## src/rtl/serial_sub_pkg.sv

```systemverilog
// Shared types for the bit-serial subtractor: FSM state encoding and counter sizing.
package serial_sub_pkg;

    typedef enum logic [1:0] {
        IDLE = 2'b00,
        RUN  = 2'b01,
        DONE = 2'b10
    } state_e;

    // Bit counter must index 0..width-1; never narrower than one bit.
    function automatic int cnt_width(input int width);
        return (width > 2) ? $clog2(width) : 1;
    endfunction

endpackage

```

## src/rtl/full_subtractor.sv

```systemverilog
// Single-bit full subtractor cell: d = a - b - bin with borrow-out.
module full_subtractor (
    input  logic a,
    input  logic b,
    input  logic bin,
    output logic d,
    output logic bout
);

    assign d    = a ^ b ^ bin;
    assign bout = (~a & b) | (~(a ^ b) & bin);

endmodule

```

## src/rtl/serial_subtractor.sv

```systemverilog
// Bit-serial WIDTH-bit subtractor (diff = a - b - bin), LSB first, start/busy/done handshake.
// Optional signed-overflow output enabled by defining SERIAL_SUB_OVF_EN.
module serial_subtractor
    import serial_sub_pkg::*;
#(
    parameter int WIDTH = 8
) (
    input  logic             clk,
    input  logic             rst,
    input  logic             start,
    input  logic [WIDTH-1:0] a,
    input  logic [WIDTH-1:0] b,
    input  logic             bin,
    output logic             busy,
    output logic             done,
    output logic [WIDTH-1:0] diff,
    output logic             bout
`ifdef SERIAL_SUB_OVF_EN
    ,
    output logic             ovf
`endif
);

    localparam int            CW       = cnt_width(WIDTH);
    localparam logic [CW-1:0] LAST_CNT = CW'(WIDTH - 1);
    localparam logic [CW-1:0] CNT_ONE  = CW'(1);

    state_e           state_r;
    state_e           state_nxt_s;
    logic [CW-1:0]    cnt_r;
    logic [WIDTH-1:0] a_sh_r;
    logic [WIDTH-1:0] b_sh_r;
    logic             br_r;
    logic [WIDTH-2:0] work_r;
    logic [WIDTH-1:0] work_nxt_s;
    logic             d_s;
    logic             bnext_s;
    logic             load_s;
    logic             last_s;
    logic             busy_r;
    logic             done_r;
    logic [WIDTH-1:0] diff_r;
    logic             bout_r;

    full_subtractor u_cell (
        .a    (a_sh_r[0]),
        .b    (b_sh_r[0]),
        .bin  (br_r),
        .d    (d_s),
        .bout (bnext_s)
    );

    // Load/finish strobes and the working register with the new bit prepended at the MSB.
    always_comb begin
        load_s     = (state_r == IDLE) && start;
        last_s     = (state_r == RUN) && (cnt_r == LAST_CNT);
        work_nxt_s = {d_s, work_r};
    end

    // Next-state logic.
    always_comb begin
        state_nxt_s = state_r;
        case (state_r)
            IDLE: begin
                if (start) state_nxt_s = RUN;
                else       state_nxt_s = IDLE;
            end
            RUN: begin
                if (cnt_r == LAST_CNT) state_nxt_s = DONE;
                else                   state_nxt_s = RUN;
            end
            DONE:    state_nxt_s = IDLE;
            default: state_nxt_s = IDLE;
        endcase
    end

    // State register.
    always_ff @(posedge clk) begin
        if (rst) state_r <= IDLE;
        else     state_r <= state_nxt_s;
    end

    // Datapath: operand shifters, borrow, bit counter, result and handshake registers.
    always_ff @(posedge clk) begin
        if (rst) begin
            cnt_r  <= '0;
            a_sh_r <= '0;
            b_sh_r <= '0;
            br_r   <= 1'b0;
            work_r <= '0;
            busy_r <= 1'b0;
            done_r <= 1'b0;
            diff_r <= '0;
            bout_r <= 1'b0;
        end else begin
            busy_r <= (state_nxt_s != IDLE);
            done_r <= (state_nxt_s == DONE);
            case (state_r)
                IDLE: begin
                    if (load_s) begin
                        a_sh_r <= a;
                        b_sh_r <= b;
                        br_r   <= bin;
                        cnt_r  <= '0;
                    end
                end
                RUN: begin
                    a_sh_r <= {1'b0, a_sh_r[WIDTH-1:1]};
                    b_sh_r <= {1'b0, b_sh_r[WIDTH-1:1]};
                    br_r   <= bnext_s;
                    work_r <= work_nxt_s[WIDTH-1:1];
                    if (last_s) begin
                        // Clear rather than wrap so the count stays in range between operations.
                        cnt_r  <= '0;
                        diff_r <= work_nxt_s;
                        bout_r <= bnext_s;
                    end else begin
                        cnt_r  <= cnt_r + CNT_ONE;
                    end
                end
                DONE: begin
                end
                default: begin
                end
            endcase
        end
    end

`ifdef SERIAL_SUB_OVF_EN
    logic sa_r;
    logic sb_r;
    logic ovf_r;

    // Operand sign capture and signed-overflow result, updated only when a result completes.
    always_ff @(posedge clk) begin
        if (rst) begin
            sa_r  <= 1'b0;
            sb_r  <= 1'b0;
            ovf_r <= 1'b0;
        end else begin
            if (load_s) begin
                sa_r <= a[WIDTH-1];
                sb_r <= b[WIDTH-1];
            end
            if (last_s) begin
                ovf_r <= (sa_r != sb_r) && (d_s != sa_r);
            end
        end
    end

    assign ovf = ovf_r;
`endif

    assign busy = busy_r;
    assign done = done_r;
    assign diff = diff_r;
    assign bout = bout_r;

endmodule

```

## config.mk

```make
export PLATFORM = ihp-sg13g2
export DESIGN_NAME = serial_subtractor
export DESIGN_NICKNAME = d
export VERILOG_FILES = /design/src/rtl/serial_sub_pkg.sv /design/src/rtl/full_subtractor.sv /design/src/rtl/serial_subtractor.sv
export SDC_FILE = /design/constraint.sdc
export NUM_CORES = 1
export LEC_CHECK = 0
export BUFFER_PORTS_ARGS = -buffer_cell sg13g2_buf_2
export CORE_MARGIN = 20
export CORE_UTILIZATION = 55
export DETAILED_ROUTE_END_ITERATION = 8
export PLACE_DENSITY_LB_ADDON = 0.15
export SYNTH_ARGS = -nofsm -noshare
export SYNTH_HDL_FRONTEND = slang
export SYNTH_SLANG_ARGS = --single-unit
```

## constraint.sdc

```tcl
create_clock -name clk -period 1 [get_ports clk]
set_input_delay 0.1 -clock clk [delete_from_list [all_inputs] [get_ports clk]]
set_output_delay 0.1 -clock clk [all_outputs]
set_load 0.01 [all_outputs]
```

## ihp-sg13g2_excerpts/config.mk

```make
# Excerpt of ihp-sg13g2/config.mk
# The design's config.mk overrides what is set with ?=.
export DONT_USE_CELLS += \
sg13g2_lgcp_1 \
sg13g2_sighold \
sg13g2_slgcp_1 \
sg13g2_dfrbp_2
export IO_PLACER_V ?= Metal2
export IO_PLACER_H ?= Metal3
export MIN_ROUTING_LAYER    ?= Metal2
export MAX_ROUTING_LAYER    ?= Metal5
```

## ihp-sg13g2_excerpts/tech.lef

```lef
# Excerpt of ihp-sg13g2/lef/sg13g2_tech.lef
LAYER Metal2
  TYPE ROUTING ;
  DIRECTION VERTICAL ;
  PITCH 0.48 ;
  WIDTH 0.20 ;
END Metal2
LAYER Metal3
  TYPE ROUTING ;
  DIRECTION HORIZONTAL ;
  PITCH 0.42 ;
  WIDTH 0.20 ;
END Metal3
LAYER Metal4
  TYPE ROUTING ;
  DIRECTION VERTICAL ;
  PITCH 0.48 ;
  WIDTH 0.20 ;
END Metal4
LAYER Metal5
  TYPE ROUTING ;
  DIRECTION HORIZONTAL ;
  PITCH 0.42 ;
  WIDTH 0.20 ;
END Metal5
# Excerpt of ihp-sg13g2/lef/sg13g2_stdcell.lef
SITE CoreSite
  CLASS CORE ;
  SIZE 0.48 BY 3.78 ;
END CoreSite
```

## ihp-sg13g2_excerpts/setRC.tcl

```tcl
# Excerpt of ihp-sg13g2/setRC.tcl
# Resistance in kohm and capacitance in pF, per um of wire. Final timing uses extracted values instead.
set_layer_rc -layer Metal2 -resistance 2.53519E-03 -capacitance 1.69121E-04
set_layer_rc -layer Metal3 -resistance 1.54329E-03 -capacitance 1.82832E-04
set_layer_rc -layer Metal4 -resistance 6.31424E-04 -capacitance 1.66454E-04
set_layer_rc -layer Metal5 -resistance 6.84051E-04 -capacitance 8.57431E-05
set_wire_rc -signal -resistance 2.07259E-03 -capacitance 1.73072E-04
set_wire_rc -clock -resistance 2.48603E-03 -capacitance 1.44812E-04
```

## ihp-sg13g2_excerpts/cells.lib

```liberty
/* Excerpt of the cell library that the flow read, with its values unchanged. Cells: for some kinds
   of gate, the type with the most total area after synthesis. It also covers part of the worst
   setup path after synthesis. Some of that path's arcs have their delay table, in full. Further
   tables are examples, with their first few index points only. Other cells, attributes and tables
   are omitted. */
/* ihp-sg13g2/lib/sg13g2_stdcell_typ_1p20V_25C.lib */
library (sg13g2_stdcell_typ_1p20V_25C) {
  delay_model : table_lookup;
  capacitive_load_unit (1,pf);
  leakage_power_unit : "1pW";
  time_unit : "1ns";
  voltage_unit : "1V";
  nom_temperature : 25;
  nom_voltage : 1.2;
  operating_conditions (sg13g2_stdcell_typ_1p20V_25C) {
    process : 1;
    temperature : 25;
    voltage : 1.2;
  }
  lu_table_template (TIMING_DELAY_7x7ds1) {
    variable_1 : input_net_transition;
    variable_2 : total_output_net_capacitance;
  }
  power_lut_template (passive_POWER_7x1ds1) {
    variable_1 : input_transition_time;
  }
  cell (sg13g2_a221oi_1) {
    area : 14.5152;
    cell_leakage_power : 157.856;
    pin (Y) {
      direction : "output";
      function : "!((A1*A2)+(B1*B2)+C1)";
    }
    pin (A1) {
      direction : "input";
      capacitance : 0.00296655;
    }
    pin (A2) {
      direction : "input";
      capacitance : 0.00300247;
    }
    pin (B1) {
      direction : "input";
      capacitance : 0.00292453;
    }
    pin (B2) {
      direction : "input";
      capacitance : 0.00302059;
    }
    pin (C1) {
      direction : "input";
      capacitance : 0.0028559;
    }
  }
  cell (sg13g2_buf_4) {
    area : 14.5152;
    pin (X) {
      direction : "output";
      function : "A";
      timing () {
        related_pin : "A";
        timing_sense : positive_unate;
        timing_type : combinational;
        cell_fall (TIMING_DELAY_7x7ds1) {
          index_1 ("0.0186, 0.0966, 0.174, 0.3294, 0.6408, 1.263, 2.5074");
          index_2 ("0.001, 0.0936, 0.156, 0.2592, 0.432, 0.72, 1.2");
          values ( \
            "0.0624446, 0.126646, 0.162059, 0.219971, 0.3164, 0.47678, 0.744084", \
            "0.0998451, 0.165055, 0.200625, 0.258456, 0.354944, 0.515315, 0.782426", \
            "0.124525, 0.191821, 0.227359, 0.285247, 0.381483, 0.541902, 0.809068", \
            "0.159644, 0.231784, 0.267445, 0.325087, 0.421314, 0.581694, 0.848629", \
            "0.206049, 0.287523, 0.324136, 0.381138, 0.476863, 0.636349, 0.903047", \
            "0.260422, 0.356317, 0.393672, 0.451581, 0.546171, 0.704788, 0.970741", \
            "0.316414, 0.433542, 0.476436, 0.536923, 0.632485, 0.792146, 1.05667" \
          );
        }
      }
    }
    pin (A) {
      direction : "input";
      capacitance : 0.00370215;
    }
  }
  cell (sg13g2_dfrbpq_1) {
    area : 48.9888;
    cell_leakage_power : 510.516;
    pin (Q) {
      direction : "output";
      function : "IQ";
      timing () {
        related_pin : "CLK";
        timing_sense : non_unate;
        timing_type : rising_edge;
        cell_fall (TIMING_DELAY_7x7ds1) {
          index_1 ("0.0186, 0.0966, 0.174, 0.3294, 0.6408, 1.263, 2.5074");
          index_2 ("0.001, 0.0234, 0.039, 0.0648, 0.108, 0.18, 0.3");
          values ( \
            "0.154285, 0.209118, 0.243731, 0.300859, 0.396453, 0.555453, 0.820278", \
            "0.191894, 0.246853, 0.281603, 0.338701, 0.434144, 0.593605, 0.857955", \
            "0.217177, 0.272107, 0.306819, 0.363899, 0.459339, 0.618299, 0.883161", \
            "0.253708, 0.308658, 0.343414, 0.400468, 0.495945, 0.654813, 0.919667", \
            "0.304544, 0.359502, 0.394272, 0.451322, 0.546755, 0.705678, 0.97054", \
            "0.373717, 0.428682, 0.463415, 0.520528, 0.615938, 0.774976, 1.03977", \
            "0.460282, 0.51517, 0.549932, 0.607023, 0.702482, 0.861511, 1.12629" \
          );
        }
      }
    }
    pin (CLK) {
      direction : "input";
      capacitance : 0.00276968;
      internal_power () {
        rise_power (passive_POWER_7x1ds1) {
          index_1 ("0.0186, 0.0966, 0.174");
          values ( \
            "0.0110468, 0.0106605, 0.0106869" \
          );
        }
      }
    }
    pin (D) {
      direction : "input";
      capacitance : 0.00141962;
    }
    pin (RESET_B) {
      direction : "input";
      capacitance : 0.00508666;
    }
    ff (IQ,IQN) {
      clear : "RESET_B'";
      clocked_on : "CLK";
      next_state : "D";
    }
  }
  cell (sg13g2_nand2_1) {
    area : 7.2576;
    cell_leakage_power : 81.2456;
    pin (Y) {
      direction : "output";
      function : "!(A*B)";
    }
    pin (A) {
      direction : "input";
      capacitance : 0.00288593;
    }
    pin (B) {
      direction : "input";
      capacitance : 0.00297812;
    }
  }
  cell (sg13g2_nand2b_1) {
    area : 9.072;
    pin (Y) {
      direction : "output";
      function : "!(!A_N*B)";
      timing () {
        related_pin : "A_N";
        timing_sense : positive_unate;
        timing_type : combinational;
        cell_fall (TIMING_DELAY_7x7ds1) {
          index_1 ("0.0186, 0.0966, 0.174, 0.3294, 0.6408, 1.263, 2.5074");
          index_2 ("0.001, 0.0234, 0.039, 0.0648, 0.108, 0.18, 0.3");
          values ( \
            "0.0626503, 0.158686, 0.222765, 0.32854, 0.505194, 0.799829, 1.29049", \
            "0.0948581, 0.191487, 0.25572, 0.361616, 0.538731, 0.83314, 1.32399", \
            "0.11484, 0.211766, 0.276001, 0.381948, 0.558875, 0.853438, 1.34449", \
            "0.142651, 0.240671, 0.305152, 0.411212, 0.588038, 0.882696, 1.37386", \
            "0.179495, 0.280579, 0.34457, 0.450354, 0.627321, 0.922105, 1.41301", \
            "0.224471, 0.333789, 0.397423, 0.502937, 0.67897, 0.973889, 1.46451", \
            "0.27708, 0.403655, 0.467955, 0.573956, 0.750569, 1.04411, 1.53455" \
          );
        }
      }
    }
    pin (A_N) {
      direction : "input";
      capacitance : 0.00224218;
    }
    pin (B) {
      direction : "input";
      capacitance : 0.00302537;
    }
  }
  cell (sg13g2_o21ai_1) {
    area : 9.072;
    cell_leakage_power : 126.64;
    pin (Y) {
      direction : "output";
      function : "!((A1+A2)*B1)";
    }
    pin (A1) {
      direction : "input";
      capacitance : 0.00337155;
    }
    pin (A2) {
      direction : "input";
      capacitance : 0.0033406;
    }
    pin (B1) {
      direction : "input";
      capacitance : 0.00320963;
    }
  }
}
```

### After elaboration in Yosys (flattened, before gate mapping)

Cells that the tools add are included.
Widths: inputs -> output; s select.

| word-level totals | value |
|---|---|
| input port bits | 20 |
| register bits after elaboration | 40 |
| output and inout port bits | 11 |
| logic and storage cells | 41 |

| cells by class | value |
|---|---|
| bitwise gates (word level) | 7 |
| reduce and logical (&&, ||, !) cells | 7 |
| equal/unequal tests | 4 |
| mux-type cells | 12 |
| add/subtract/negate cells | 1 |

Operator list:

| kind | number |
|---|---|
| $pmux 8 s2 | 2 |
| $mux 8 | 2 |
| $mux 3 | 2 |
| $pmux 3 s2 | 1 |
| $pmux 2 s2 | 1 |
| $reduce_and 2->1 | 2 |
| $reduce_bool 2->1 | 2 |
| $add 3x1->3 const B | 1 |
| $eq 3x3->1 const B | 1 |
| $and 1x1->1 | 2 |
| $eq 2x1->1 const B | 1 |
| $eq 2x2->1 const B | 1 |
| $logic_and 1x1->1 | 2 |
| $logic_not 2->1 | 1 |
| $mux 1 | 2 |
| $mux 2 | 1 |
| $ne 2x2->1 const B | 1 |
| $not 1->1 | 2 |
| $pmux 1 s2 | 1 |
| $xor 1x1->1 | 2 |
| $or 1x1->1 | 1 |

### Depth between registers and ports, before layout

| logic depth | value |
|---|---|
| word-level depth | 5 |
| depth in mapped cells | 5 |
| mapped depth without buffers | 4 |

### Modules after synthesis

A second synthesis with hierarchy kept.

| unflattened totals | value |
|---|---|
| cells, all modules | 202 |
| area, all modules | 3556.2 µm² |

Modules (own cells, without submodules):

| module | instances | cells each | area an instance (µm²) | seq. area each (µm²) |
|---|---|---|---|---|
| serial_subtractor | 1 | 197 | 3503.6 | 1910.6 |
| full_subtractor | 1 | 5 | 52.6 | 0.0 |

### Least setup slack after synthesis

OpenSTA, ideal clock, no wires.

| timing | value |
|---|---|
| path type | register -> register |
| start point | reg state_r[1] |
| end point | reg bout_r, in the netlist bout |
| clock period less this slack | 0.933 ns |
| arrival | 0.806 ns |
| required time | 0.872 ns |
| path buffers | 1 |
| cell stages (with the launch flop) | 6 |
| setup time | 0.128 ns |
| path slack | 0.067 ns |
| cells stage by stage | dfrbpq_1 -> nand2b_1 -> buf_4 -> nor4_2 -> nand2b_1 -> o21ai_1 |

| between the ends | value |
|---|---|
| cells in the longest elaborated chain, start to end | 3 |

Ends and longest elaborated chain:

| item | line | source |
|---|---|---|
| from (decl) | serial_subtractor.sv:28 | `state_e state_r;` |
| from (signal assigned) | serial_subtractor.sv:80 | `else state_r <= state_nxt_s;` |
| $eq 2x1->1 (*) | serial_subtractor.sv:56, serial_subtractor.sv:98 |  |
| $logic_and 1x1->1 | serial_subtractor.sv:56 | `last_s = (state_r == RUN) && (cnt_r == LAST_CNT);` |
| $reduce_and 2->1 (no line) (*) | -- |  |
| to (signal assigned) | serial_subtractor.sv:116 | `bout_r <= bnext_s;` |
| to (decl) | serial_subtractor.sv:43 | `logic bout_r;` |

Every way passes the cells marked *; elsewhere a longest branch is shown, timed or not.
A chain may end at the register's enable or synchronous reset.

### Final worst setup path

| timing | value |
|---|---|
| start point | reg state_r[0] |
| end point | reg a_sh_r[6] |

| between the ends | value |
|---|---|
| cells in the longest elaborated chain, start to end | 4 |
| elaborated cells on any way between the ends | 7 |
| classes of those cells | 2 x eq/ne; 1 x mux; 4 x reduce/logical |

Ends and longest elaborated chain:

| item | line | source |
|---|---|---|
| $logic_not 2->1 | serial_subtractor.sv:55, serial_subtractor.sv:98 |  |
| $logic_and 1x1->1 | serial_subtractor.sv:55 | `load_s = (state_r == IDLE) && start;` |
| $ne 2x2->1 (no line) | -- |  |
| $reduce_and 2->1 (no line) | -- |  |
| to (signal assigned) | serial_subtractor.sv:108 | `a_sh_r <= {1'b0, a_sh_r[WIDTH-1:1]};` |
| to (decl) | serial_subtractor.sv:31 | `logic [WIDTH-1:0] a_sh_r;` |

Parallel ways exist; a longest one is shown, timed or not.

### Cells and area after synthesis, for the excerpt's cell types

Cells by type:

| cell | number | area of all instances (µm²) |
|---|---|---|
| dfrbpq_1 | 39 | 1910.6 |
| nand2_1 | 34 | 246.8 |
| o21ai_1 | 24 | 217.7 |
| a221oi_1 | 13 | 188.7 |
| nand2b_1 | 8 | 72.6 |
| buf_4 | 1 | 14.5 |
| other types (15) | 74 | 607.6 |
| all cells | 193 | 3258.4 |

### Cell delays on the worst setup path before layout

OpenSTA, ideal clock, no wires.

| launch | value |
|---|---|
| path type | register -> register |
| clock arrival at the launching flip-flop | 0.0000 ns |

Arc by arc:

| cell | timing arc | transitions | slew at the input (ns) | output load (pF) | cell delay (ns) | output arrival (ns) |
|---|---|---|---|---|---|---|
| dfrbpq_1 | CLK->Q | rise->fall | 0.0000 | 0.0324 | 0.2200 | 0.2200 |
| nand2b_1 | A_N->Y | fall->fall | 0.1054 | 0.0036 | 0.1081 | 0.3281 |
| buf_4 | A->X | fall->fall | 0.0396 | 0.0282 | 0.0914 | 0.4196 |
| nor4_2 | D->Y | fall->rise | 0.0368 | 0.0292 | 0.2388 | 0.6583 |
| nand2b_1 | B->Y | rise->fall | 0.3029 | 0.0031 | 0.1050 | 0.7634 |
| o21ai_1 | B1->Y | fall->rise | 0.0660 | 0.0014 | 0.0423 | 0.8057 |

| at the end point | value |
|---|---|
| arrival | 0.8057 ns |
| required time | 0.8723 ns |
| path slack | 0.0666 ns |

==> metrics.md <==
| Metric | Value |
|---|---|
| Clk sinks | 39 |
| Max IR drop VDD | around 6.7 mV |
| Die area | 13680 um^2 |
| CP Capture Type | flop |
| Final min period | approximately 900 ps |
| PD cells | ~770 nW/um^2 |
| # diodes | 0 |
| Worst slew pin tran | 171.2 ps |
| Worst EP required | between 1000 and 1500 ps |
| Top cells by count, synth | dfrbpq_1 (39), nand2_1 (34), inv_1 (24), o21ai_1 (24), a221oi_1 (13) |
| Syn-to-layout area delta | 24.05% |
| Status | completed |
| # IOs | 31 |
| TritonCTS buffer count | 9 |
| Distinct cells, synth | 21 |
| # DRC | 0 |
| IO Port Bufs | 30 |
| Yosys top cell area share | 0.5863 |
| Die height | between 100 and 150 um |
| Pins over their fanout limit | 0 |
| Worst slew margin | 0.9317 |
| Clk slew on worst S/H paths | about 40 ps |
| Largest net degree at the start of global routing | 9 |
| Vias in the first global route | ~1600 |
| Ranking of synthesized cells by area | dfrbpq_1 (59%), nand2_1 (7.6%), o21ai_1 (6.7%) |
| Placed insts | 273 |
| CTS HTree Levels | 3 |
| WHS | between 30 and 40 ps |
| # hold bufs at CTS | 0 |
| DR pass1 iterations | 4 |
| Routed WL | around 5600 um |
| GPL Wtd Cong | ~0.50 |
| Final hold vios | 0 |
| Wire per inst | a little under 20 um |
| Well Taps | 0 |
| Via density | about 5.3 |
| GRT Overall Usage | 0.06028 |
| #FFs+latches synth | 39 |
| Static Leak | about 0.11 uW |
| Max Clock Skew | between 4 and 5 ps |
| Final Cycle Share | 0.9154 |
| Ys Warns | 1 |
| Maximum buffer depth of the clock tree | 2 |
| Hpwl dp | about 4300 um |
| Place WS | 63.26 ps |
| Via count | approximately 1500 |
| Final setup violating endpoints | 0 |
| Leading area contributor after synthesis | dfrbpq_1 |
| Placeable Area | about 5500 um^2 |
| Die X | about 120 um |
| Mapped Area | between 3000 and 4000 um^2 |
| Register area share after synthesis | 0.5863 |
| Crit Path Class | reg -> reg |
| Non-Filler Instances | 285 |
| Starting DRT DRC Count | 66 |
| Post-Synthesis Cells | 193 |
| Worst skew pair latency | ~220 ps |
| Synth Flop Type | dfrbpq_1 |
| Root buffer cell | buf_4 |
| Initial antenna violation count | 0 |
| Crit Path Max Fanout | 8 |
| Synthesized area per cell | 16.88 um^2 |
| Max-cap viol count | 0 |
| Nets@finish | between 300 and 400 |
| Filler cell count | 274 |
| FF+latch area | ~1900 um^2 |
| Initial Util | 0.5908 |
| Worst hold path type | in -> reg |
| First-pass GRT wire length | about 9200 um |
| Count leader, synth | dfrbpq_1 |
| FMAX | approximately 1.1 GHz |
| Share of cells above drive strength 1 | 0.1649 |
| CTS tree | built |
| Max Slew Vio Count | 0 |
| RSZ-0062 raised after global routing | no |
| Total grt overflow | 0 |
| Arr. time, crit path | ~1000 ps |
| Setup TNS | 0 ps |
| Startpoint types | flop |
| Final WS setup | about 85 ps |
| Multi-input gate area | between 1000 and 1500 um^2 |
| Final ANT Viol Nets | 0 |
| Rows | 19 |
[routing by layer]
metal	GRT usage	vias up	wire [um]	part of all wire
Metal5	0	-	0	0
Metal4	0	0	195	0.035
Metal3	0.08952	45	2352	0.42
Metal1	-	826	-	-
Metal2	0.1608	631	3018	0.54
[cell type report]
class / instances / area share
Sequential cell: 39 / 0.4735
Timing Repair Buffer: 55 / 0.1140
Inverter: 24 / 0.03232
Clock buffer: 9 / 0.03232
Clock inverter: 1 / 0.001347
Tie cell: 39 / 0.07002
Multi-Input combinational cell: 118 / 0.2765
[worst paths after layout]
kind	depth (start not counted)	to	slack (ps)	startpoint
setup / recovery	5	a_sh_r[6]	80	state_r[0]
hold / removal	2	cnt_r[0]	30	rst
setup reg to reg	5	a_sh_r[6]	80	state_r[0]
hold reg to reg	2	diff[0]	300	work_r[0]
[layout by cell type, fill, tap and decap left out, drive strengths merged]
cell	netlist	layout
nand4	2	2
inv	24	25
nor4	1	1
buf	11	64
nor3	1	1
and2	1	1
a22oi	6	6
nor2	12	12
a21oi	9	9
mux2	2	2
a221oi	13	13
o21ai	24	24
nand2b	8	8
tiehi	1	39
xnor2	2	2
nand2	34	34
dfrbpq	39	39
nor2b	3	3
[flip-flops by register name (all words and copies together), names as in the netlist]
signal,count
work_r,7
br_r,1
b_sh_r,8
busy,1
diff,8
bout,1
state_r,2
cnt_r,3
a_sh_r,8
[power by group]
part,switching [uW],internal [uW],total (uW)
Sequential,21.2,2190,2210
Combinational,132,91.2,223
Clock,330,332,662
[critical path, cell delays in order (launching register included)]
cell	delay, ps
dfrbpq_2	230
buf_1	180
buf_2	170
nand2b_1	70
o21ai_1	50
a221oi_1	90
[kinds of logic (layout without fill, tap and decap cells)]
| family | Yosys count | after routing | synth area share |
|---|---|---|---|
| DFF | 39 | 39 | 0.5863 |
| buffers and inverters | 35 | 89 | 0.06849 |
| other | 1 | 39 | 0.002227 |
| muxes | 2 | 2 | 0.01114 |
| AOI/OAI and AO/OA | 52 | 52 | 0.1698 |
| and+or+nand+nor | 62 | 62 | 0.1531 |
| xor gates and xnor gates | 2 | 2 | 0.008909 |
[through the flow]
stage | utilization | power (uW) | instance area (um^2)
floorplan | - | 2374 | 3534
global placement | 0.7043 | 2441 | 3885
detailed placement | 0.7043 | 2449 | 3885
CTS | 0.7289 | 3112 | 4021
global route | 0.7329 | 3208 | 4042
finish | 0.7329 | 3095 | 4042
[what timing repair did]
action	4_1_cts	5_1_grt
setup buffers	0	2
gates resized for setup	0	3
setup endpoints to repair	0	24
(Power assumes the default switching activity.)
